===== src/rtl/dac7611_rx.sv =====
// Receiver for the DAC7611 three-wire load interface (CLK, SDI, LD).
// Oversamples the pins on the system clock and reconstructs each serial word.
module dac7611_rx #(
    parameter int DATA_W      = 12,
    parameter int SYNC_STAGES = 2
) (
    input  logic              clk,
    input  logic              rst,
    input  logic              enable,
    input  logic              CLK_3,
    input  logic              SDI_4,
    input  logic              LD_5,
    output logic [DATA_W-1:0] dac_word,
    output logic              word_valid,
    output logic              frame_err,
    output logic [7:0]        frame_cnt,
    output logic              busy
);
    localparam int NPINS   = 3;
    localparam int PIN_CLK = 0;
    localparam int PIN_SDI = 1;
    localparam int PIN_LD  = 2;
    localparam int CNT_W   = 4;
    localparam logic [CNT_W-1:0] CNT_MAX  = '1;
    localparam logic [CNT_W-1:0] CNT_FULL = CNT_W'(DATA_W);

    typedef enum logic {IDLE, SHIFT} state_t;

    logic [NPINS-1:0] pins;
    logic [NPINS-1:0] pin_sync;

    assign pins[PIN_CLK] = CLK_3;
    assign pins[PIN_SDI] = SDI_4;
    assign pins[PIN_LD]  = LD_5;

    genvar gi;
    generate
        for (gi = 0; gi < NPINS; gi++) begin : g_sync
            logic [SYNC_STAGES-1:0] chain_reg;
            always_ff @(posedge clk or posedge rst) begin
                if (rst) begin
                    chain_reg <= '0;
                end else begin
                    chain_reg <= {chain_reg[SYNC_STAGES-2:0], pins[gi]};
                end
            end
            assign pin_sync[gi] = chain_reg[SYNC_STAGES-1];
        end
    endgenerate

    logic                   prev_clk_reg;
    logic                   prev_ld_reg;
    logic [SYNC_STAGES:0]   prime_reg;
    logic                   primed;
    logic                   clk_rise;
    logic                   ld_rise;
    logic                   ld_fall;
    logic                   sdi;

    // Edges are masked until the chains have filled with real pin levels, so a
    // pin that was already high across reset release does not look like a rise.
    always_ff @(posedge clk or posedge rst) begin
        if (rst) begin
            prev_clk_reg <= 1'b0;
            prev_ld_reg  <= 1'b0;
            prime_reg    <= '0;
        end else begin
            prev_clk_reg <= pin_sync[PIN_CLK];
            prev_ld_reg  <= pin_sync[PIN_LD];
            prime_reg    <= {prime_reg[SYNC_STAGES-1:0], 1'b1};
        end
    end

    assign primed   = prime_reg[SYNC_STAGES];
    assign clk_rise = primed &  pin_sync[PIN_CLK] & ~prev_clk_reg;
    assign ld_rise  = primed &  pin_sync[PIN_LD]  & ~prev_ld_reg;
    assign ld_fall  = primed & ~pin_sync[PIN_LD]  &  prev_ld_reg;
    assign sdi      = pin_sync[PIN_SDI];

    state_t            state_reg;
    logic [DATA_W-1:0] shift_reg;
    logic [DATA_W-1:0] shift_next;
    logic [CNT_W-1:0]  cnt_reg;
    logic [CNT_W-1:0]  cnt_next;
    logic [DATA_W-1:0] dac_word_reg;
    logic              word_valid_reg;
    logic              frame_err_reg;
    logic [7:0]        frame_cnt_reg;
    logic              busy_reg;

    // The shift/count update is computed ahead so a clock edge that coincides
    // with the LD fall is counted before the frame is judged.
    always_comb begin
        shift_next = shift_reg;
        cnt_next   = cnt_reg;
        if (clk_rise) begin
            shift_next = {shift_reg[DATA_W-2:0], sdi};
            if (cnt_reg != CNT_MAX) begin
                cnt_next = cnt_reg + CNT_W'(1);
            end
        end
    end

    always_ff @(posedge clk or posedge rst) begin
        if (rst) begin
            state_reg      <= IDLE;
            shift_reg      <= '0;
            cnt_reg        <= '0;
            dac_word_reg   <= '0;
            word_valid_reg <= 1'b0;
            frame_err_reg  <= 1'b0;
            frame_cnt_reg  <= '0;
            busy_reg       <= 1'b0;
        end else begin
            word_valid_reg <= 1'b0;
            frame_err_reg  <= 1'b0;
            if (!enable) begin
                state_reg <= IDLE;
                shift_reg <= '0;
                cnt_reg   <= '0;
                busy_reg  <= 1'b0;
            end else begin
                case (state_reg)
                    IDLE: begin
                        if (ld_rise) begin
                            shift_reg <= '0;
                            cnt_reg   <= '0;
                            state_reg <= SHIFT;
                            busy_reg  <= 1'b1;
                        end
                    end
                    SHIFT: begin
                        shift_reg <= shift_next;
                        cnt_reg   <= cnt_next;
                        if (ld_fall) begin
                            if (cnt_next == CNT_FULL) begin
                                dac_word_reg   <= shift_next;
                                word_valid_reg <= 1'b1;
                                frame_cnt_reg  <= frame_cnt_reg + 8'd1;
                            end else begin
                                frame_err_reg  <= 1'b1;
                            end
                            state_reg <= IDLE;
                            busy_reg  <= 1'b0;
                        end
                    end
                    default: begin
                        state_reg <= IDLE;
                        busy_reg  <= 1'b0;
                    end
                endcase
            end
        end
    end

    assign dac_word   = dac_word_reg;
    assign word_valid = word_valid_reg;
    assign frame_err  = frame_err_reg;
    assign frame_cnt  = frame_cnt_reg;
    assign busy       = busy_reg;

endmodule


===== config.mk =====
export PLATFORM = asap7
export DESIGN_NAME = dac7611_rx
export DESIGN_NICKNAME = d
export VERILOG_FILES = /design/src/rtl/dac7611_rx.sv
export SDC_FILE = /design/constraint.sdc
export NUM_CORES = 1
export LEC_CHECK = 0
export BUFFER_PORTS_ARGS = -buffer_cell BUFx2_ASAP7_75t_R
export CORE_MARGIN = 0.75
export CORE_UTILIZATION = 53
export CORNER = TC
export DETAILED_ROUTE_END_ITERATION = 7
export GPL_TIMING_DRIVEN = 0
export PLACE_DENSITY_LB_ADDON = 0.05
export SYNTH_ARGS = -nofsm -noshare
export SYNTH_HDL_FRONTEND = slang
export SYNTH_SLANG_ARGS = --single-unit

===== constraint.sdc =====
# times in ps, capacitances in fF
create_clock -name clk -period 250 [get_ports clk]
set_clock_uncertainty 5 [all_clocks]
set_input_delay 0 -clock clk [delete_from_list [all_inputs] [get_ports clk]]
set_output_delay 0 -clock clk [all_outputs]
set_load 1 [all_outputs]

===== asap7_excerpts/config.mk =====
# Some lines of asap7/config.mk
# The design's config.mk overrides what is set with ?=.
export DONT_USE_CELLS          = *x1p*_ASAP7* *xp*_ASAP7*
export DONT_USE_CELLS          += SDF* ICG*
export IO_PLACER_H             ?= M4
export IO_PLACER_V             ?= M5
export MIN_ROUTING_LAYER       ?= M2
export MIN_CLK_ROUTING_LAYER   ?= M4
export MAX_ROUTING_LAYER       ?= M7

===== asap7_excerpts/tech.lef =====
# Some lines of asap7/lef/asap7_tech_1x_201209.lef
LAYER M2
  TYPE ROUTING ;
  DIRECTION HORIZONTAL ;
  WIDTH 0.018 ;
  PITCH 0.045 0.036 ;
END M2
LAYER M3
  TYPE ROUTING ;
  DIRECTION VERTICAL ;
  PITCH 0.036 ;
  WIDTH 0.018 ;
END M3
LAYER M4
  TYPE ROUTING ;
  DIRECTION HORIZONTAL ;
  PITCH 0.048 ;
  WIDTH 0.024 ;
END M4
LAYER M5
  TYPE ROUTING ;
  DIRECTION VERTICAL ;
  PITCH 0.048 ;
  WIDTH 0.024 ;
END M5
LAYER M6
  TYPE ROUTING ;
  DIRECTION HORIZONTAL ;
  PITCH 0.064 ;
  WIDTH 0.032 ;
END M6
LAYER M7
  TYPE ROUTING ;
  DIRECTION VERTICAL ;
  PITCH 0.064 ;
  WIDTH 0.032 ;
  TYPE ROUTING ;
  DIRECTION VERTICAL ;
END M7
# Some lines of asap7/lef/asap7sc7p5t_28_R_1x_220121a.lef
SITE asap7sc7p5t
  CLASS CORE ;
  SIZE 0.054 BY 0.270 ;
END asap7sc7p5t

===== asap7_excerpts/setRC.tcl =====
# Some lines of asap7/setRC.tcl
# Resistance in kohm and capacitance in fF, per um of wire. Final timing uses extracted values instead.
set_layer_rc -layer M2 -resistance 4.62311E-02 -capacitance 1.84542E-01
set_layer_rc -layer M3 -resistance 3.63251E-02 -capacitance 1.53955E-01
set_layer_rc -layer M4 -resistance 2.03083E-02 -capacitance 1.89434E-01
set_layer_rc -layer M5 -resistance 1.93005E-02 -capacitance 1.71593E-01
set_layer_rc -layer M6 -resistance 1.18619E-02 -capacitance 1.76146E-01
set_layer_rc -layer M7 -resistance 1.25311E-02 -capacitance 1.47030E-01
set_wire_rc -signal -resistance 3.23151E-02 -capacitance 1.73323E-01
set_wire_rc -clock -resistance 5.13971E-02 -capacitance 1.44549E-01

===== asap7_excerpts/cells.lib =====
/* Parts of the Liberty data used for synthesis and timing (excerpt, values as in the source). It
   holds, for a selection of cell families, the type with the most instances after synthesis of run
   1. Some cells of the worst setup path after layout of run 1 are included. Some of that path's
   arcs have their delay table, with only the index points near the path's slews and loads. Of an
   arc's conditions, only those that set its delay on the path are kept. Units and nominal
   conditions, the same in each file, are given once. Everything else is left out. */
/* asap7/lib/NLDM/asap7sc7p5t_AO_RVT_TT_nldm_211120.lib.gz */
library (asap7sc7p5t_AO_RVT_TT_nldm_211120) {
  delay_model : table_lookup;
  capacitive_load_unit (1,ff);
  leakage_power_unit : "1pW";
  time_unit : "1ps";
  voltage_unit : "1V";
  nom_temperature : 25;
  nom_voltage : 0.7;
  operating_conditions (PVT_0P7V_25C) {
    process : 1;
    temperature : 25;
    voltage : 0.7;
  }
  cell (AO21x1_ASAP7_75t_R) {
    area : 0.08748;
    leakage_power () {
      value : 121.333;
    }
    pin (Y) {
      direction : output;
      function : "(A1 * A2) + (B)";
      max_capacitance : 46.08;
    }
    pin (A1) {
      direction : input;
      capacitance : 0.556025;
    }
    pin (A2) {
      direction : input;
      capacitance : 0.57002;
    }
    pin (B) {
      direction : input;
      capacitance : 0.570737;
    }
  }
}
/* asap7/lib/NLDM/asap7sc7p5t_INVBUF_RVT_TT_nldm_220122.lib.gz */
library (asap7sc7p5t_INVBUF_RVT_TT_nldm_211120) {
  lu_table_template (delay_template_7x7_x1) {
    variable_1 : input_net_transition;
    variable_2 : total_output_net_capacitance;
  }
  cell (BUFx6f_ASAP7_75t_R) {
    area : 0.1458;
    pin (Y) {
      direction : output;
      function : "A";
      max_capacitance : 184.32;
      timing () {
        related_pin : "A";
        timing_sense : positive_unate;
        timing_type : combinational;
        cell_fall (delay_template_7x7_x1) {
          index_1 ("10, 20");
          index_2 ("2.88, 5.76");
          values ( \
            "17.6858, 19.9362", \
            "21.2604, 23.4789" \
          );
        }
      }
    }
    pin (A) {
      direction : input;
      capacitance : 1.20287;
    }
  }
  cell (INVx1_ASAP7_75t_R) {
    area : 0.04374;
    leakage_power () {
      value : 51.1588;
    }
    pin (Y) {
      direction : output;
      function : "!A";
      max_capacitance : 46.08;
      timing () {
        related_pin : "A";
        timing_sense : negative_unate;
        timing_type : combinational;
        cell_rise (delay_template_7x7_x1) {
          index_1 ("20, 40");
          index_2 ("0.72, 1.44");
          values ( \
            "11.5932, 15.2686", \
            "15.6899, 20.6986" \
          );
        }
      }
    }
    pin (A) {
      direction : input;
      capacitance : 0.619928;
    }
  }
}
/* asap7/lib/NLDM/asap7sc7p5t_OA_RVT_TT_nldm_211120.lib.gz */
library (asap7sc7p5t_OA_RVT_TT_nldm_211120) {
  lu_table_template (delay_template_7x7_x1) {
    variable_1 : input_net_transition;
    variable_2 : total_output_net_capacitance;
  }
  cell (OA211x2_ASAP7_75t_R) {
    area : 0.11664;
    leakage_power () {
      value : 158.446;
    }
    pin (Y) {
      direction : output;
      function : "(A1 * B * C) + (A2 * B * C)";
      max_capacitance : 92.16;
      timing () {
        related_pin : "A1";
        timing_sense : positive_unate;
        timing_type : combinational;
        cell_fall (delay_template_7x7_x1) {
          index_1 ("10, 20");
          index_2 ("1.44, 2.88");
          values ( \
            "32.9037, 36.8356", \
            "35.2463, 39.199" \
          );
        }
      }
    }
    pin (A1) {
      direction : input;
      capacitance : 0.488092;
    }
    pin (A2) {
      direction : input;
      capacitance : 0.516908;
    }
    pin (B) {
      direction : input;
      capacitance : 0.393812;
    }
    pin (C) {
      direction : input;
      capacitance : 0.404454;
    }
  }
}
/* asap7/lib/NLDM/asap7sc7p5t_SEQ_RVT_TT_nldm_220123.lib */
library (asap7sc7p5t_SEQ_RVT_TT_nldm_220123) {
  lu_table_template (delay_template_7x7) {
    variable_1 : input_net_transition;
    variable_2 : total_output_net_capacitance;
  }
  cell (DFFASRHQNx1_ASAP7_75t_R) {
    area : 0.37908;
    leakage_power () {
      value : 288.555;
    }
    pin (QN) {
      direction : output;
      function : "IQN";
      max_capacitance : 46.08;
      timing () {
        related_pin : "CLK";
        timing_sense : non_unate;
        timing_type : rising_edge;
        cell_fall (delay_template_7x7) {
          index_1 ("40, 80");
          index_2 ("1.44, 2.88");
          values ( \
            "68.8819, 77.9739", \
            "77.1001, 86.1947" \
          );
        }
      }
    }
    pin (CLK) {
      direction : input;
      capacitance : 0.462899;
    }
    pin (D) {
      direction : input;
      capacitance : 0.561679;
    }
    pin (RESETN) {
      direction : input;
      capacitance : 0.73979;
    }
    pin (SETN) {
      direction : input;
      capacitance : 1.07945;
    }
    ff (IQN,IQNN) {
      clear : "!SETN";
      clocked_on : "CLK";
      next_state : "!D";
      preset : "!RESETN";
    }
  }
}
/* asap7/lib/NLDM/asap7sc7p5t_SIMPLE_RVT_TT_nldm_211120.lib.gz */
library (asap7sc7p5t_SIMPLE_RVT_TT_nldm_211120) {
  lu_table_template (delay_template_7x7_x1) {
    variable_1 : input_net_transition;
    variable_2 : total_output_net_capacitance;
  }
  cell (NOR2x2_ASAP7_75t_R) {
    area : 0.1458;
    pin (Y) {
      direction : output;
      function : "(!A * !B)";
      max_capacitance : 92.16;
      timing () {
        related_pin : "A";
        timing_sense : negative_unate;
        timing_type : combinational;
        cell_fall (delay_template_7x7_x1) {
          index_1 ("10, 20");
          index_2 ("1.44, 2.88, 5.76");
          values ( \
            "10.4477, 12.9059, 17.7242", \
            "13.5865, 16.426, 21.2654" \
          );
        }
      }
    }
    pin (A) {
      direction : input;
      capacitance : 1.93079;
    }
    pin (B) {
      direction : input;
      capacitance : 2.05083;
    }
  }
  cell (OR3x1_ASAP7_75t_R) {
    area : 0.08748;
    pin (Y) {
      direction : output;
      function : "(A) + (B) + (C)";
      max_capacitance : 46.08;
      timing () {
        related_pin : "A";
        timing_sense : positive_unate;
        timing_type : combinational;
        cell_rise (delay_template_7x7_x1) {
          index_1 ("10, 20");
          index_2 ("1.44, 2.88, 5.76");
          values ( \
            "18.0349, 23.8598, 35.2833", \
            "20.9173, 26.7486, 38.197" \
          );
        }
      }
    }
    pin (A) {
      direction : input;
      capacitance : 0.591509;
    }
    pin (B) {
      direction : input;
      capacitance : 0.553062;
    }
    pin (C) {
      direction : input;
      capacitance : 0.553348;
    }
  }
  cell (XNOR2x2_ASAP7_75t_R) {
    area : 0.16038;
    pin (Y) {
      direction : output;
      function : "(A * B) + (!A * !B)";
      max_capacitance : 92.16;
      timing () {
        related_pin : "B";
        timing_sense : negative_unate;
        timing_type : combinational;
        when : "!A";
        cell_rise (delay_template_7x7_x1) {
          index_1 ("10, 20");
          index_2 ("1.44, 2.88, 5.76");
          values ( \
            "29.7374, 33.0178, 39.0257", \
            "32.7222, 36.0274, 42.0367" \
          );
        }
      }
    }
    pin (A) {
      direction : input;
      capacitance : 0.972655;
    }
    pin (B) {
      direction : input;
      capacitance : 0.940348;
    }
  }
}

# Word-level counts from Yosys, hierarchy flattened
# Index checks and enable logic that the tools add are counted.
[word_totals]
elab_cells = 57
register_bits = 51
input_bits = 6
output_inout_bits = 23
[op_classes]
n_addsub = 2
n_eq_ne = 4
muxes = 25
n_reduce_logical = 2
bitwise_logic = 10
[ops]
columns = ["op", "n"]
rows = [
  ["$mux W12", 3],
  ["$pmux W12 S2", 1],
  ["$mux W4", 4],
  ["$mux W1", 14],
  ["$add A8 B1 Y8 const B", 1],
  ["$pmux W4 S2", 1],
  ["$and A1 B1 Y1", 6],
  ["$ne A3 B3 Y1 const B", 2],
  ["$add A4 B1 Y4 const B", 1],
  ["$eq A4 B4 Y1 const B", 1],
  ["$ne A4 B4 Y1 const B", 1],
  ["$not A1 Y1", 4],
  ["$pmux W1 S2", 2],
  ["$reduce_and A4 Y1", 1],
  ["$reduce_and A2 Y1", 1],
]

# Longest topological paths before layout
# Gate-level depths: netlist of run 1.
[depth]
depth_word = 8
depth_mapped = 8
mapped_depth_nobuf = 5

# Worst setup path after synthesis of run 1
# OpenSTA, ideal clock, no wires.
[synth_timing]
path_type = "register to register"
start = "register cnt_reg[2]"
end = "register dac_word_reg[0] (netlist: dac_word[0])"
period_less_slack_ps = 261.4
path_buffers = 2
setup_time_ps = 23.5
arrival_ps = 232.9
required_ps = 221.5
slack_ps = -11.4
stages_incl_launch_ff = 8
path_cell_list = "DFFASRHQNx1 > INVx1 > OR4x1 > NOR2x2 > BUFx6f > OAI21x1 > BUFx6f > AOI21x1"
[synth_via]
elab_chain_cells = 5
[synth_lines]
columns = ["element", "line_no", "text"]
rows = [
  ["from (decl)", "83", "logic [CNT_W-1:0] cnt_reg;"],
  ["from (signal assigned)", "134", "cnt_reg <= cnt_next;"],
  ["$add A4 B1 Y4 or $ne A4 B4 Y1 (tied branches)", "99, 98", ""],
  ["$mux W4", "98", "if (cnt_reg != CNT_MAX) begin"],
  ["$mux W4 *", "96", "if (clk_rise) begin"],
  ["$eq A4 B4 Y1 *", "136", "if (cnt_next == CNT_FULL) begin"],
  ["$reduce_and A4 Y1 (no source line) *", "n/a", ""],
  ["to (signal assigned)", "137", "dac_word_reg <= shift_next;"],
  ["to (decl)", "85", "logic [DATA_W-1:0] dac_word_reg;"],
]
# Mark *: on every way between the ends. The rest lies on a longest branch, timed or not.
# A chain may end at the register's enable or synchronous reset.

# Worst setup path after layout of run 1
[layout_timing]
start = "register prev_clk_reg"
end = "register frame_cnt_reg[5] (netlist: frame_cnt[5])"
[layout_via]
elab_chain_cells = 5
[layout_lines]
columns = ["element", "line_no", "text"]
rows = [
  ["from (decl)", "51", "logic prev_clk_reg;"],
  ["from (signal assigned)", "68", "prev_clk_reg <= pin_sync[PIN_CLK];"],
  ["$not A1 Y1", "75", "assign clk_rise = primed & pin_sync[PIN_CLK] & ~prev_clk_reg;"],
  ["$and A1 B1 Y1", "75", ""],
  ["$mux W4", "96", ""],
  ["$eq A4 B4 Y1", "136", ""],
  ["$reduce_and A4 Y1 (no source line)", "n/a", ""],
  ["to (signal assigned)", "139", "frame_cnt_reg <= frame_cnt_reg + 8'd1;"],
  ["to (decl)", "88", "logic [7:0] frame_cnt_reg;"],
]
# Every way passes these cells.

# The excerpt's cells in the synthesized netlist of run 1
[synth_cell_usage]
columns = ["cell_type", "n", "area_um2"]
rows = [
  ["DFFASRHQNx1", 51, 19.333],
  ["INVx1", 43, 1.881],
  ["OA211x2", 19, 2.216],
  ["AO21x1", 16, 1.400],
  ["XNOR2x2", 7, 1.123],
  ["OR3x1", 5, 0.437],
  ["BUFx6f", 3, 0.437],
  ["NOR2x2", 1, 0.146],
  ["types not in the excerpt (16)", 80, 8.646],
  ["total", 225, 35.619],
]

# Slew, load and delay along the final worst setup path of run 1
# Loads are pin plus wire capacitance. Wire resistance can move a delay away from a plain table lookup.
[layout_path_start]
path_type = "register to register"
launch_clock_arrival_ps = 57.0
[layout_arcs]
columns = ["cell_type", "arc", "edge_in_out", "wire_delay_in_ps", "input_slew_ps", "load_cap_fF", "cell_delay_ps", "t_out_ps"]
rows = [
  ["DFFASRHQNx1", "CLK -> QN", "rise -> fall", 0.0, 42.2, 2.44, 75.6, 132.6],
  ["INVx1", "A -> Y", "fall -> rise", 0.2, 35.6, 0.65, 14.3, 147.1],
  ["OR3x1", "A -> Y", "rise -> rise", 0.0, 15.5, 1.85, 21.2, 168.4],
  ["BUFx6f", "A -> Y", "rise -> rise", 0.1, 20.3, 5.98, 22.2, 190.7],
  ["NOR2x2", "A -> Y", "rise -> fall", 0.2, 13.4, 1.83, 12.2, 203.1],
  ["BUFx6f", "A -> Y", "fall -> fall", 0.1, 14.6, 3.56, 19.8, 223.0],
  ["BUFx3", "A -> Y", "fall -> fall", 0.3, 8.9, 3.21, 20.5, 243.7],
  ["OA211x2", "A1 -> Y", "fall -> fall", 0.5, 12.4, 1.01, 32.3, 276.5],
  ["XNOR2x2", "B -> Y", "fall -> rise", 0.1, 13.8, 0.74, 29.3, 305.8],
]
[layout_capture]
arrival_ps = 305.9
required_ps = 288.4
slack_ps = -17.5

==> results.md, run 1 <==
- Share of the clock period used by the worst path: 1.07
- Routed vias/inst: 5.99
- Most frequent standard cell in the layout excluding fill and tap cells: BUFx2_ASAP7_75t_R
- # clock sinks: 51
- Net count of the finished layout: 356
- Most used cell, CP: BUFx6f_ASAP7_75t_R
- Placed insts: around 370
- Largest fanout of any net on the critical path: 6
- Total standard cell area after synthesis: 35.6 um^2
- Length of the first detailed-routing pass in iterations: 2
- Die height: 9.70 um
- Required time at the endpoint of the critical path: roughly 290 ps
- Area of the core: between 60 and 70 um^2
- Clock buffer count from CTS: 5
- Overall die area: between 90 and 100 um^2
- Share of post-route cells with drive strength above 1: 0.379
- Worst path max stage delay: roughly 76 ps
- Most used cells in the layout excluding fill and tap cells: BUFx2_ASAP7_75t_R (64), TIEHIx1_ASAP7_75t_R (52), DFFASRHQNx1_ASAP7_75t_R (51)
- Count of H-tree levels built during CTS: 2
- Crit path buffers/inverters: 4
- Areal power density over the cells: approximately 7400 nW/um^2
- Die outline width: between 9 and 10 um
- Number of antenna diodes: 0
- Worst slack at placement: -28.9 ps
- Worst rel slew slack: 0.716
- Global-route wire length before repair: roughly 1000 um
- Total of buffers placed on input and output ports: 28
- Cell at the slowest stage of the critical path: DFFASRHQNx1_ASAP7_75t_R
- Clock tree from TritonCTS: built
- Total number of vias: between 2000 and 2500
- Pin count of the biggest net entering global routing: 31
- Slew at the pin closest to its max-slew limit: ~91 ps
- Sort of element at the end of the critical path: register
- Path class of the lowest-slack min-delay path: in2async
- CP cell instances: INVx1 -> OR3x1 -> BUFx6f -> NOR2x2 -> BUFx6f -> BUFx3 -> OA211x2 -> XNOR2x2
- Delay-heaviest family, CP: buffers and inverters
- Post-layout minimum cycle time: between 200 and 300 ps
- Total length of routed wires: about 590 um
- Number of nets with antenna violations after routing: 0
- Timing-limited maximum frequency: between 3 and 4 GHz
- Status: complete, but fails checks
- Maximum ir drop on the vdd rail: just over 2 mV
- Worst-Skew Late Latency: 58 ps
- Average wire length per cell after detail routing: ~1.4 um
- Number of synthesized register bits: 51
- Setup repair after global routing missed its margin: yes
- Final non-filler cell total: around 410
- Number of buffers between clock root and the deepest sink: 2
- Arrival time at the worst endpoint: approximately 310 ps
- Cell count after synthesis: ~230
- Row cnt: 30
- Final std cell area, no fill: 46.4 um^2
- Number of primary I/O pins: 29
- Placer congestion estimate: ~0.53
- Leftover overflow at the end of global routing: 0
- Setup-failing EPs final: 25
- Post-synthesis sequential area ratio: 0.543
- Clock slew at the register clock pins of the worst setup and hold paths: between 40 and 50 ps
- Growth of design area from synthesis to finish: 30.4%
- Number of hold violations in the final report: 0
- Initial core utilization: 0.539
- Post-DP HPWL: just over 400 um
- Post-route DRC violation count: 0
- Min setup slack post-route: -17.5 ps
- DR iter-0 viols: 64
- Sort of element at the start of the critical path: register
- Syn. warnings: 1
- Leakage power of the design: between 30 and 40 nW
- Cell chosen for the clock root: BUFx2_ASAP7_75t_R
- Global Route Usage Sum: 0.0798
- Via count of the first global-routing pass: 2273
- Start-to-end type of the worst setup path: reg2reg
- Reported max-cap violation count: 0
- Utilization after layout: 0.703
- Avg Cell Area, Syn: roughly 0.16 um^2
- Final number of max-transition violations: 0
- Post-synth cell types: 24
- Violated checks: negative setup slack
- Instance area at placement: 42.0 um^2
==> kinds of logic after synthesis <==
group           after synthesis  synth area share
simple gates                 36            0.0970
xor+xnor                      7            0.0315
compound gates               73             0.237
buf+inv                      57            0.0901
flops                        51             0.543
other cells                   1           0.00123
==> worst register-to-register path: stages, from the launching register on <==
cell	delay, ps
DFFASRHQNx1_ASAP7_75t_R	76
INVx1_ASAP7_75t_R	14
OR3x1_ASAP7_75t_R	21
BUFx6f_ASAP7_75t_R	22
NOR2x2_ASAP7_75t_R	12
BUFx6f_ASAP7_75t_R	20
BUFx3_ASAP7_75t_R	21
OA211x2_ASAP7_75t_R	33
XNOR2x2_ASAP7_75t_R	29
==> synth_stat cells <==
cell type                 n  area, um^2
AND2x2_ASAP7_75t_R        3       0.262
AND3x1_ASAP7_75t_R        2       0.175
AND4x1_ASAP7_75t_R       14        1.43
AO21x1_ASAP7_75t_R       16        1.40
AOI21x1_ASAP7_75t_R      14        1.63
AOI22x1_ASAP7_75t_R       2       0.292
BUFx2_ASAP7_75t_R         7       0.510
BUFx3_ASAP7_75t_R         3       0.262
BUFx4f_ASAP7_75t_R        1       0.117
BUFx6f_ASAP7_75t_R        3       0.437
DFFASRHQNx1_ASAP7_75t_R  51        19.3
INVx1_ASAP7_75t_R        43        1.88
NAND2x1_ASAP7_75t_R       2       0.175
NOR2x1_ASAP7_75t_R        5       0.437
NOR2x2_ASAP7_75t_R        1       0.146
OA211x2_ASAP7_75t_R      19        2.22
OA21x2_ASAP7_75t_R        4       0.408
OAI21x1_ASAP7_75t_R       4       0.467
OAI22x1_ASAP7_75t_R      14        2.04
OR2x2_ASAP7_75t_R         1      0.0875
OR3x1_ASAP7_75t_R         5       0.437
OR4x1_ASAP7_75t_R         3       0.306
TIEHIx1_ASAP7_75t_R       1      0.0437
XNOR2x2_ASAP7_75t_R       7        1.12
==> path summary, 6_finish.rpt <==
| check | slack, ps | depth (start not counted) | end | startpoint |
|---|---|---|---|---|
| worst max-delay path | -18 | 8 | frame_cnt[5] | prev_clk_reg |
| max in group asynchronous | 185 | 6 | dac_word[0] | rst |
| min in group clk | 6 | 5 | busy | enable |
| worst min register to register | 40 | 1 | prime_reg[2] | prime_reg[1] |
| worst max register to register | -18 | 8 | frame_cnt[5] | prev_clk_reg |
| worst min-delay path | 2 | 6 | dac_word[6] | rst |
==> per-layer routing <==
metal,track usage,up-vias,wire length (um)
M1,-,963,-
M2,0.179,1358,230
M3,0.163,123,297
M6,0,0,0
M5,0.0296,0,13
M7,0,-,0
M4,0.0186,18,48
==> stage by stage <==
step / hold slack [ps] / TNS, ps / power, mW
after floorplan: -15.4 / -111 / 0.212
after global placement: 0.407 / -464 / 0.217
after detailed placement: 0.484 / -503 / 0.219
after CTS: 4.46 / -283 / 0.339
after global routing: 2.57 / -459 / 0.353
final: 2.35 / -251 / 0.342
==> report_power, final <==
group | total (mW) | internal, mW | leakage, nW | switching [mW]
clock | 0.117 | 0.0449 | 0.784 | 0.0719
sequential | 0.177 | 0.174 | 8.90 | 0.00276
combinational | 0.0482 | 0.0211 | 28.4 | 0.0270
total | 0.342 | 0.240 | 38.1 | 0.102
==> cell type report <==
class / count / area [um^2]
tap: 60 / 1.75
inverter: 43 / 1.92
buffer: 13 / 1.55
clock buffer: 8 / 0.714
multi-input combinational: 116 / 13.4
sequential: 51 / 19.3
tie: 52 / 2.27
fill: 361 / 19.6
timing repair buffer: 68 / 5.53
==> what timing repair did <==
| item | 4_1_cts | 5_1_grt |
|---|---|---|
| hold buffers | 23 | 0 |
| setup buffers | 9 | 5 |
| endpoints found under the hold margin | 33 | 0 |
| endpoints found under the setup margin | 36 | 36 |
| resized for setup | 10 | 10 |
| cloned | 2 | 1 |
| pin swaps | 4 | 3 |
No activity file was read; power rests on OpenSTA's default activity.
==> inputs of run 2 (changes only) <==
Settings changed: PLACE_DENSITY set to 0.77, PLACE_DENSITY_LB_ADDON 0.05 to not set, RECOVER_POWER set to 25, SETUP_SLACK_MARGIN set to 15.0.
==> run 2 against run 1 <==
Effect of this change: the flow still finishes with violations (negative setup slack); combinational power fell by 2%; first-iteration DRC count rose by 3.1%; sequential power barely moved; core utilization rose by 1.7 points; critical path type unchanged; largest cell class unchanged; largest power group unchanged; highest routed layer unchanged.
==> results.md, run 2 (synthesis gave the netlist of run 1 again) <==
- Largest fanout of any net on the critical path: 5 (-1)
- Share of post-route cells with drive strength above 1: 0.387 (+0.00827)
- Average wire length per cell after detail routing: 1.43 um (-0.41%)
- Delay-heaviest family, CP: flip-flops
- Crit path buffers/inverters: 2 (-2)
- Cell chosen for the clock root: BUFx2_ASAP7_75t_R
- Number of primary I/O pins: 29 (unchanged)
- Worst rel slew slack: 0.646 (-0.0700)
- Global-route wire length before repair: 1050 um (+4.4%)
- Length of the first detailed-routing pass in iterations: 4 (+2)
- Leakage power of the design: 41.5 nW (+9.0%)
- Total of buffers placed on input and output ports: 28 (unchanged)
- Required time at the endpoint of the critical path: 286 ps (-2 ps)
- Number of antenna diodes: 0 (unchanged)
- Final number of max-transition violations: 0 (unchanged)
- Most frequent standard cell in the layout excluding fill and tap cells: BUFx2_ASAP7_75t_R
- Final non-filler cell total: 419 (+1.9%)
- # clock sinks: 51 (unchanged)
- Growth of design area from synthesis to finish: 33.5%
- Utilization after layout: 0.720 (+0.0168)
- Die height: 9.70 um (unchanged)
- Reported max-cap violation count: 0 (unchanged)
- Leftover overflow at the end of global routing: 0 (unchanged)
- Maximum ir drop on the vdd rail: 2.37 mV (+18%)
- Global Route Usage Sum: 0.0823 (+0.00250)
- Slew at the pin closest to its max-slew limit: 113 ps (+22.4 ps)
- Clock tree from TritonCTS: built
- Number of nets with antenna violations after routing: 0 (unchanged)
- Worst path max stage delay: 76 ps (about the same)
- Cell at the slowest stage of the critical path: DFFASRHQNx1_ASAP7_75t_R
- Total number of vias: 2495 (+1.3%)
- Overall die area: 94.0 um^2 (unchanged)
- Most used cells in the layout excluding fill and tap cells: BUFx2_ASAP7_75t_R (64), TIEHIx1_ASAP7_75t_R (52), DFFASRHQNx1_ASAP7_75t_R (51)
- Sort of element at the start of the critical path: register
- Timing-limited maximum frequency: 3.72 GHz (-0.57%)
- CP cell instances: BUFx3 -> INVx3 -> AND3x4 -> AND4x2 -> OA211x2 -> XNOR2x2
- Total length of routed wires: 598 um (+1.5%)
- Clock buffer count from CTS: 5 (unchanged)
- Pin count of the biggest net entering global routing: 27 (-13%)
- Clock slew at the register clock pins of the worst setup and hold paths: 44 ps (+2 ps)
- Total power consumption of the routed design: 0.346 mW (+1.2%)
- Placed insts: 365 (unchanged)
- Count of H-tree levels built during CTS: 2 (unchanged)
- Setup repair after global routing missed its margin: yes
- Sum Neg Setup Slack: -379 ps (-127 ps)
- Placer congestion estimate: 0.530 (+0.36%)
- Start-to-end type of the worst setup path: reg2reg
- Via count of the first global-routing pass: 2367 (+4.1%)
- Sort of element at the end of the critical path: register
- Arrival time at the worst endpoint: 305 ps (about the same)
- Number of buffers between clock root and the deepest sink: 2 (unchanged)
- Post-DP HPWL: 412 um (+0.73%)
- DR iter-0 viols: 66 (+3.1%)
- Areal power density over the cells: 7280 nW/um^2 (-1.1%)
- Net count of the finished layout: 364 (+2.2%)
- Area of the core: 66.0 um^2 (unchanged)
- Die outline width: 9.70 um (unchanged)
- Min setup slack post-route: -19.1 ps (-1.53 ps)
- Routed vias/inst: 5.95 (-0.59%)
- Worst hold margin: 9.79 ps (+7.44 ps)
- Setup-failing EPs final: 36 (+44%)
- FILL cells: 346 (-4.2%)
- Violated checks: negative setup slack
- Share of the clock period used by the worst path: 1.08 (+0.00610)
- Status: complete, but fails checks
- Post-layout minimum cycle time: 269 ps (+1.53 ps)
- Worst-Skew Late Latency: 57 ps (about the same)
- Initial core utilization: 0.539 (unchanged)
- Number of hold violations in the final report: 0 (unchanged)
- Row cnt: 30 (unchanged)
- Post-route DRC violation count: 0 (unchanged)
- Path class of the lowest-slack min-delay path: in2reg
-- run 2: final cells by class --
cell class              count  area, um^2  area share
inverters                  43        1.92      0.0405
well taps                  60        1.75      0.0368
flip-flops and latches     51        19.3       0.407
multi-input cells         116        13.3       0.280
repair buffers             75        6.42       0.135
plain buffers              14        1.75      0.0368
clock buffers               8       0.787      0.0166
tie cells                  52        2.27      0.0478
-- run 2: metal layers --
layer | vias to the layer above | GRT usage | wire length [um]
M1 | 979 | - | -
M2 | 1392 | 0.182 | 222
M3 | 106 | 0.173 | 319
M4 | 18 | 0.0257 | 46
M5 | 0 | 0.0199 | 9
M6 | 0 | 0 | 0
M7 | - | 0 | 0
-- run 2: report_power, final --
group / leakage [nW] / internal (mW) / switching, mW
registers: 8.90 / 0.174 / 0.00249
logic: 31.7 / 0.0203 / 0.0269
clock network: 0.887 / 0.0511 / 0.0711
total: 41.5 / 0.245 / 0.101
-- run 2: worst paths after layout --
path | from | endpoint | slack (ps) | cells past startpoint
min in group asynchronous | rst | dac_word[2] | 39 | 7
hold / removal | enable | busy | 10 | 5
setup reg to reg | prime_reg[2] | frame_cnt[3] | -19 | 6
hold reg to reg | g_sync[2].chain_reg[0] | g_sync[2].chain_reg[1] | 39 | 1
setup / recovery | prime_reg[2] | frame_cnt[3] | -19 | 6
max in group asynchronous | rst | busy | 162 | 7
-- run 2: timing repair --
action	4_1_cts	5_1_grt
hold endpoints to repair	36	0
resized for setup	12	11
hold buffers	24	0
pin swaps	10	7
setup buffers	14	5
setup endpoints to repair	37	38
cloned	3	0
-- run 2: worst min-delay path, delay by kind of cell --
family,cells,cell delay (ps)
and+or+nand+nor,1,21
buffers and inverters,4,72
-- run 2: per-stage QoR --
step	setup slack, ps	cell area [um^2]
floorplan	-10.4	38.3
global placement	-28.0	42.1
detailed placement	-32.2	42.4
CTS	-16.6	47.0
global route	-25.3	47.5
finish	-19.1	47.5
==> inputs of run 3 (changes only) <==
Settings changed: ABC_AREA set to 1, CORE_UTILIZATION 53 to 65, CTS_BUF_LIST set to BUFx4_ASAP7_75t_R, PLACE_DENSITY 0.77 to 0.88.
Clock period 250 ps to 340 ps, I/O delays scaled along.
==> run 3 against run 2 <==
Effect of this change: the run now ends clean; synthesized area increased by 13%; via count increased by 3.2%; global-route usage increased by 1.3 points; die area decreased by 6.9%; first-iteration DRC count increased by 30%; setup slack improved by 55 ps; flip-flop and latch count unchanged; clock power decreased by 30%.
==> results.md, run 3 <==
- Setup repair after global routing missed its margin: no
- M2 routed wirelength after detailed routing: 219 um (-1.4%)
- Total power consumption of the routed design: 0.220 mW (-36%)
- Reg power frac: 0.503 (-0.007)
- Final number of max-transition violations: 0 (unchanged)
- Number of hold violations in the final report: 0 (unchanged)
- Placer congestion estimate: 0.575 (+8.5%)
- Timing-limited maximum frequency: 3.29 GHz (-11%)
- Arrival time at the worst endpoint: 339 ps (+34 ps)
- Via count of the first global-routing pass: 2457 (+3.8%)
- Number of buffers between clock root and the deepest sink: 2 (unchanged)
- Number of synthesized register bits: 51 (unchanged)
- DR iter-0 viols: 86 (+30%)
- Portion of total power attributed to the clock network: 0.385 (+0.032)
- FILL cells: 283 (-18%)
- Area of the core: 59.2 um^2 (-10%)
- Overall die area: 87.5 um^2 (-6.9%)
- Number of antenna diodes: 0 (unchanged)
- Leftover overflow at the end of global routing: 0 (unchanged)
- Total number of vias: 2575 (+3.2%)
- Worst-Skew Late Latency: 58 ps (about the same)
- # clock sinks: 51 (unchanged)
- Net Switching: 0.0739 mW (-26%)
- Switch share: 0.336 (+0.0450)
- Leakage power of the design: 33.5 nW (-19%)
- Share of the clock period used by the worst path: 0.894 (-0.182)
- Post-layout minimum cycle time: 304 ps (+34.9 ps)
- Power Internal: 0.146 mW (-40%)
- Row cnt: 28 (-6.7%)
- Sort of element at the end of the critical path: register
- Total of buffers placed on input and output ports: 28 (unchanged)
- Placed insts: 408 (+12%)
- Total length of routed M4 wires: 54 um (+17%)
- Required time at the endpoint of the critical path: 375 ps (+89 ps)
- Global Route Usage Sum: 0.0957 (+0.0133)
- Avg Cell Area, Syn: 0.147 um^2 (-6.8%)
- Fraction of post-synthesis cell area in the top cell type by area: 0.482 (-0.0608)
- Growth of design area from synthesis to finish: 20.5%
- M3 layer wire length in the routed design: 332 um (+4.1%)
- Async set or reset register ratio after synthesis: 1.00 (unchanged)
- Min setup slack post-route: 36.0 ps (+55.1 ps)
- Post-synthesis sequential area ratio: 0.482 (-0.0608)
- Sum Neg Setup Slack: 0 ps (+379 ps)
- Die outline width: 9.36 um (-3.5%)
- Cell chosen for the clock root: BUFx4_ASAP7_75t_R
- Top FF cell, synth: DFFASRHQNx1_ASAP7_75t_R
- Largest fanout of any net on the critical path: 10 (+5)
- Post-synth cell types: 29 (+21%)
- Total length of routed wires: 620 um (+3.7%)
- Combinational Power Share: 0.112 (-0.025)
- Reported max-cap violation count: 0 (unchanged)
- Clock slew at the register clock pins of the worst setup and hold paths: 27 ps (-16 ps)
- Die height: 9.36 um (-3.5%)
- Cells taking the most area after synthesis: DFFASRHQNx1_ASAP7_75t_R (48%), NOR2x1_ASAP7_75t_R (8.5%), NOR3x1_ASAP7_75t_R (8.0%), AOI21x1_ASAP7_75t_R (6.7%), INVx1_ASAP7_75t_R (5.9%)
- Most frequent standard cell in the layout excluding fill and tap cells: BUFx2_ASAP7_75t_R
- Total standard cell area after synthesis: 40.1 um^2 (+13%)
- Sort of element at the start of the critical path: register
- Length of the first detailed-routing pass in iterations: 4 (unchanged)
- Areal power density over the cells: 4560 nW/um^2 (-37%)
- Routed vias/inst: 5.89 (-1.0%)
- Worst rel slew slack: 0.566 (-0.0801)
- Maximum ir drop on the vdd rail: 1.97 mV (-17%)
- Pin count of the biggest net entering global routing: 31 (+15%)
- Slew at the pin closest to its max-slew limit: 139 ps (+25.6 ps)
- CTS-repair resized insts: 0 (-12)
- Commonest cells in the synthesized netlist: INVx1_ASAP7_75t_R (54), DFFASRHQNx1_ASAP7_75t_R (51), NOR2x1_ASAP7_75t_R (39)
- Setup-failing EPs final: 0 (-100%)
- Clock tree from TritonCTS: built
- Initial core utilization: 0.678 (+0.138)
- Worst slack at placement: 26.5 ps (+58.8 ps)
- Number of nets with antenna violations after routing: 0 (unchanged)
- Path class of the lowest-slack min-delay path: in2reg
- Number of primary I/O pins: 29 (unchanged)
- Cell count after synthesis: 272 (+21%)
- Count of H-tree levels built during CTS: 2 (unchanged)
- Count leader, synth: INVx1_ASAP7_75t_R
- Net count of the finished layout: 386 (+6.0%)
- Final non-filler cell total: 437 (+4.3%)
- Average wire length per cell after detail routing: 1.42 um (-0.59%)
- Most used cells in the layout excluding fill and tap cells: BUFx2_ASAP7_75t_R (57), INVx1_ASAP7_75t_R (54), TIEHIx1_ASAP7_75t_R (52)
- Post-route DRC violation count: 0 (unchanged)
- Share of post-route cells with drive strength above 1: 0.236 (-0.151)
- Global-route wire length before repair: 1080 um (+3.5%)
- Reg-to-reg setup timing slack: 36 ps (+55 ps)
- Cell type with the largest total area after synthesis: DFFASRHQNx1_ASAP7_75t_R
- Start-to-end type of the worst setup path: reg2reg
- Clock buffer count from CTS: 5 (unchanged)
- Status: complete, no violations
- Syn. warnings: 1 (unchanged)
- Post-DP HPWL: 475 um (+15%)
==> run 3: changes by cell type in the layout (fill, tap and decap cells not counted), sizes merged, moves of 14 or more <==
cell and change:
NOR3 +20, OA211 -19, NOR2 +35, INV +17
OAI22 -14, BUF -29
==> run 3: cell type report <==
type,count,area [um^2],area share
repair buffers,50,3.66,0.0757
plain buffers,13,1.28,0.0265
clock buffers,5,0.510,0.0106
inverters,57,2.54,0.0525
clock inverters,3,0.204,0.00422
flip-flops and latches,51,19.3,0.400
multi-input cells,150,16.9,0.350
tie cells,52,2.27,0.0470
well taps,56,1.63,0.0338
==> run 3: cells by family (layout without fill, tap and decap cells) <==
group	after synthesis	count (layout)	synth area share
AND/OR/NAND/NOR	86	86	0.243
buffers and inverters	70	128	0.0952
AO/OA/AOI/OAI	59	59	0.159
flip-flops	51	51	0.482
XOR/XNOR	5	5	0.0200
other	1	52	0.00109
==> run 3: critical path: stages, from the launching register on <==
cell and delay [ps]:
DFFASRHQNx1_ASAP7_75t_R 81, NOR2x1_ASAP7_75t_R 26, NAND2x1_ASAP7_75t_R 17, INVx1_ASAP7_75t_R 13
AOI21x1_ASAP7_75t_R 22, NAND3x2_ASAP7_75t_R 55, BUFx12f_ASAP7_75t_R 36, NOR3x1_ASAP7_75t_R 14
NOR2x1_ASAP7_75t_R 13
==> run 3: stage by stage <==
stage	cell area, um^2	hold WS (ps)	utilization
2_1_floorplan	42.3	-15.4	-
3_3_place_gp	46.0	0.417	0.777
3_5_place_dp	46.3	0.458	0.783
4_1_cts	48.4	0.342	0.818
5_1_grt	48.3	0.428	0.817
6_report	48.3	2.09	0.817
==> run 3: path summary, 6_finish.rpt <==
path / from / to / cells past startpoint
worst min register to register: g_sync[0].chain_reg[0] / g_sync[0].chain_reg[1] / 1
worst min-delay path: SDI_4 / g_sync[1].chain_reg[0] / 5
worst max-delay path: cnt_reg[0] / frame_cnt[1] / 8
min in group asynchronous: rst / cnt_reg[0] / 6
max in group asynchronous: rst / dac_word[3] / 6
worst max register to register: cnt_reg[0] / frame_cnt[1] / 8
==> run 3: power by group through the flow <==
stage | registers (mW) | clock network, mW | logic, mW
3_3_place_gp | 0.115 | 0 | 0.0196
6_report | 0.111 | 0.0849 | 0.0247
4_1_cts | 0.111 | 0.0861 | 0.0248
5_1_grt | 0.111 | 0.0908 | 0.0265
2_1_floorplan | 0.114 | 0 | 0.0165
3_5_place_dp | 0.115 | 0 | 0.0212
==> run 3: what timing repair did <==
| action | in CTS | in global routing |
|---|---|---|
| hold buffers | 19 | 1 |
| setup buffers | 0 | 1 |
| endpoints found under the hold margin | 37 | 1 |
| endpoints found under the setup margin | 0 | 5 |
==> run 3: routing by layer <==
metal,part of all wire,GRT usage,up-vias
M5,0.021,0.0241,0
M4,0.087,0.0272,16
M3,0.54,0.206,115
M7,0,0,-
M6,0,0,0
M1,-,-,1025
M2,0.35,0.207,1419
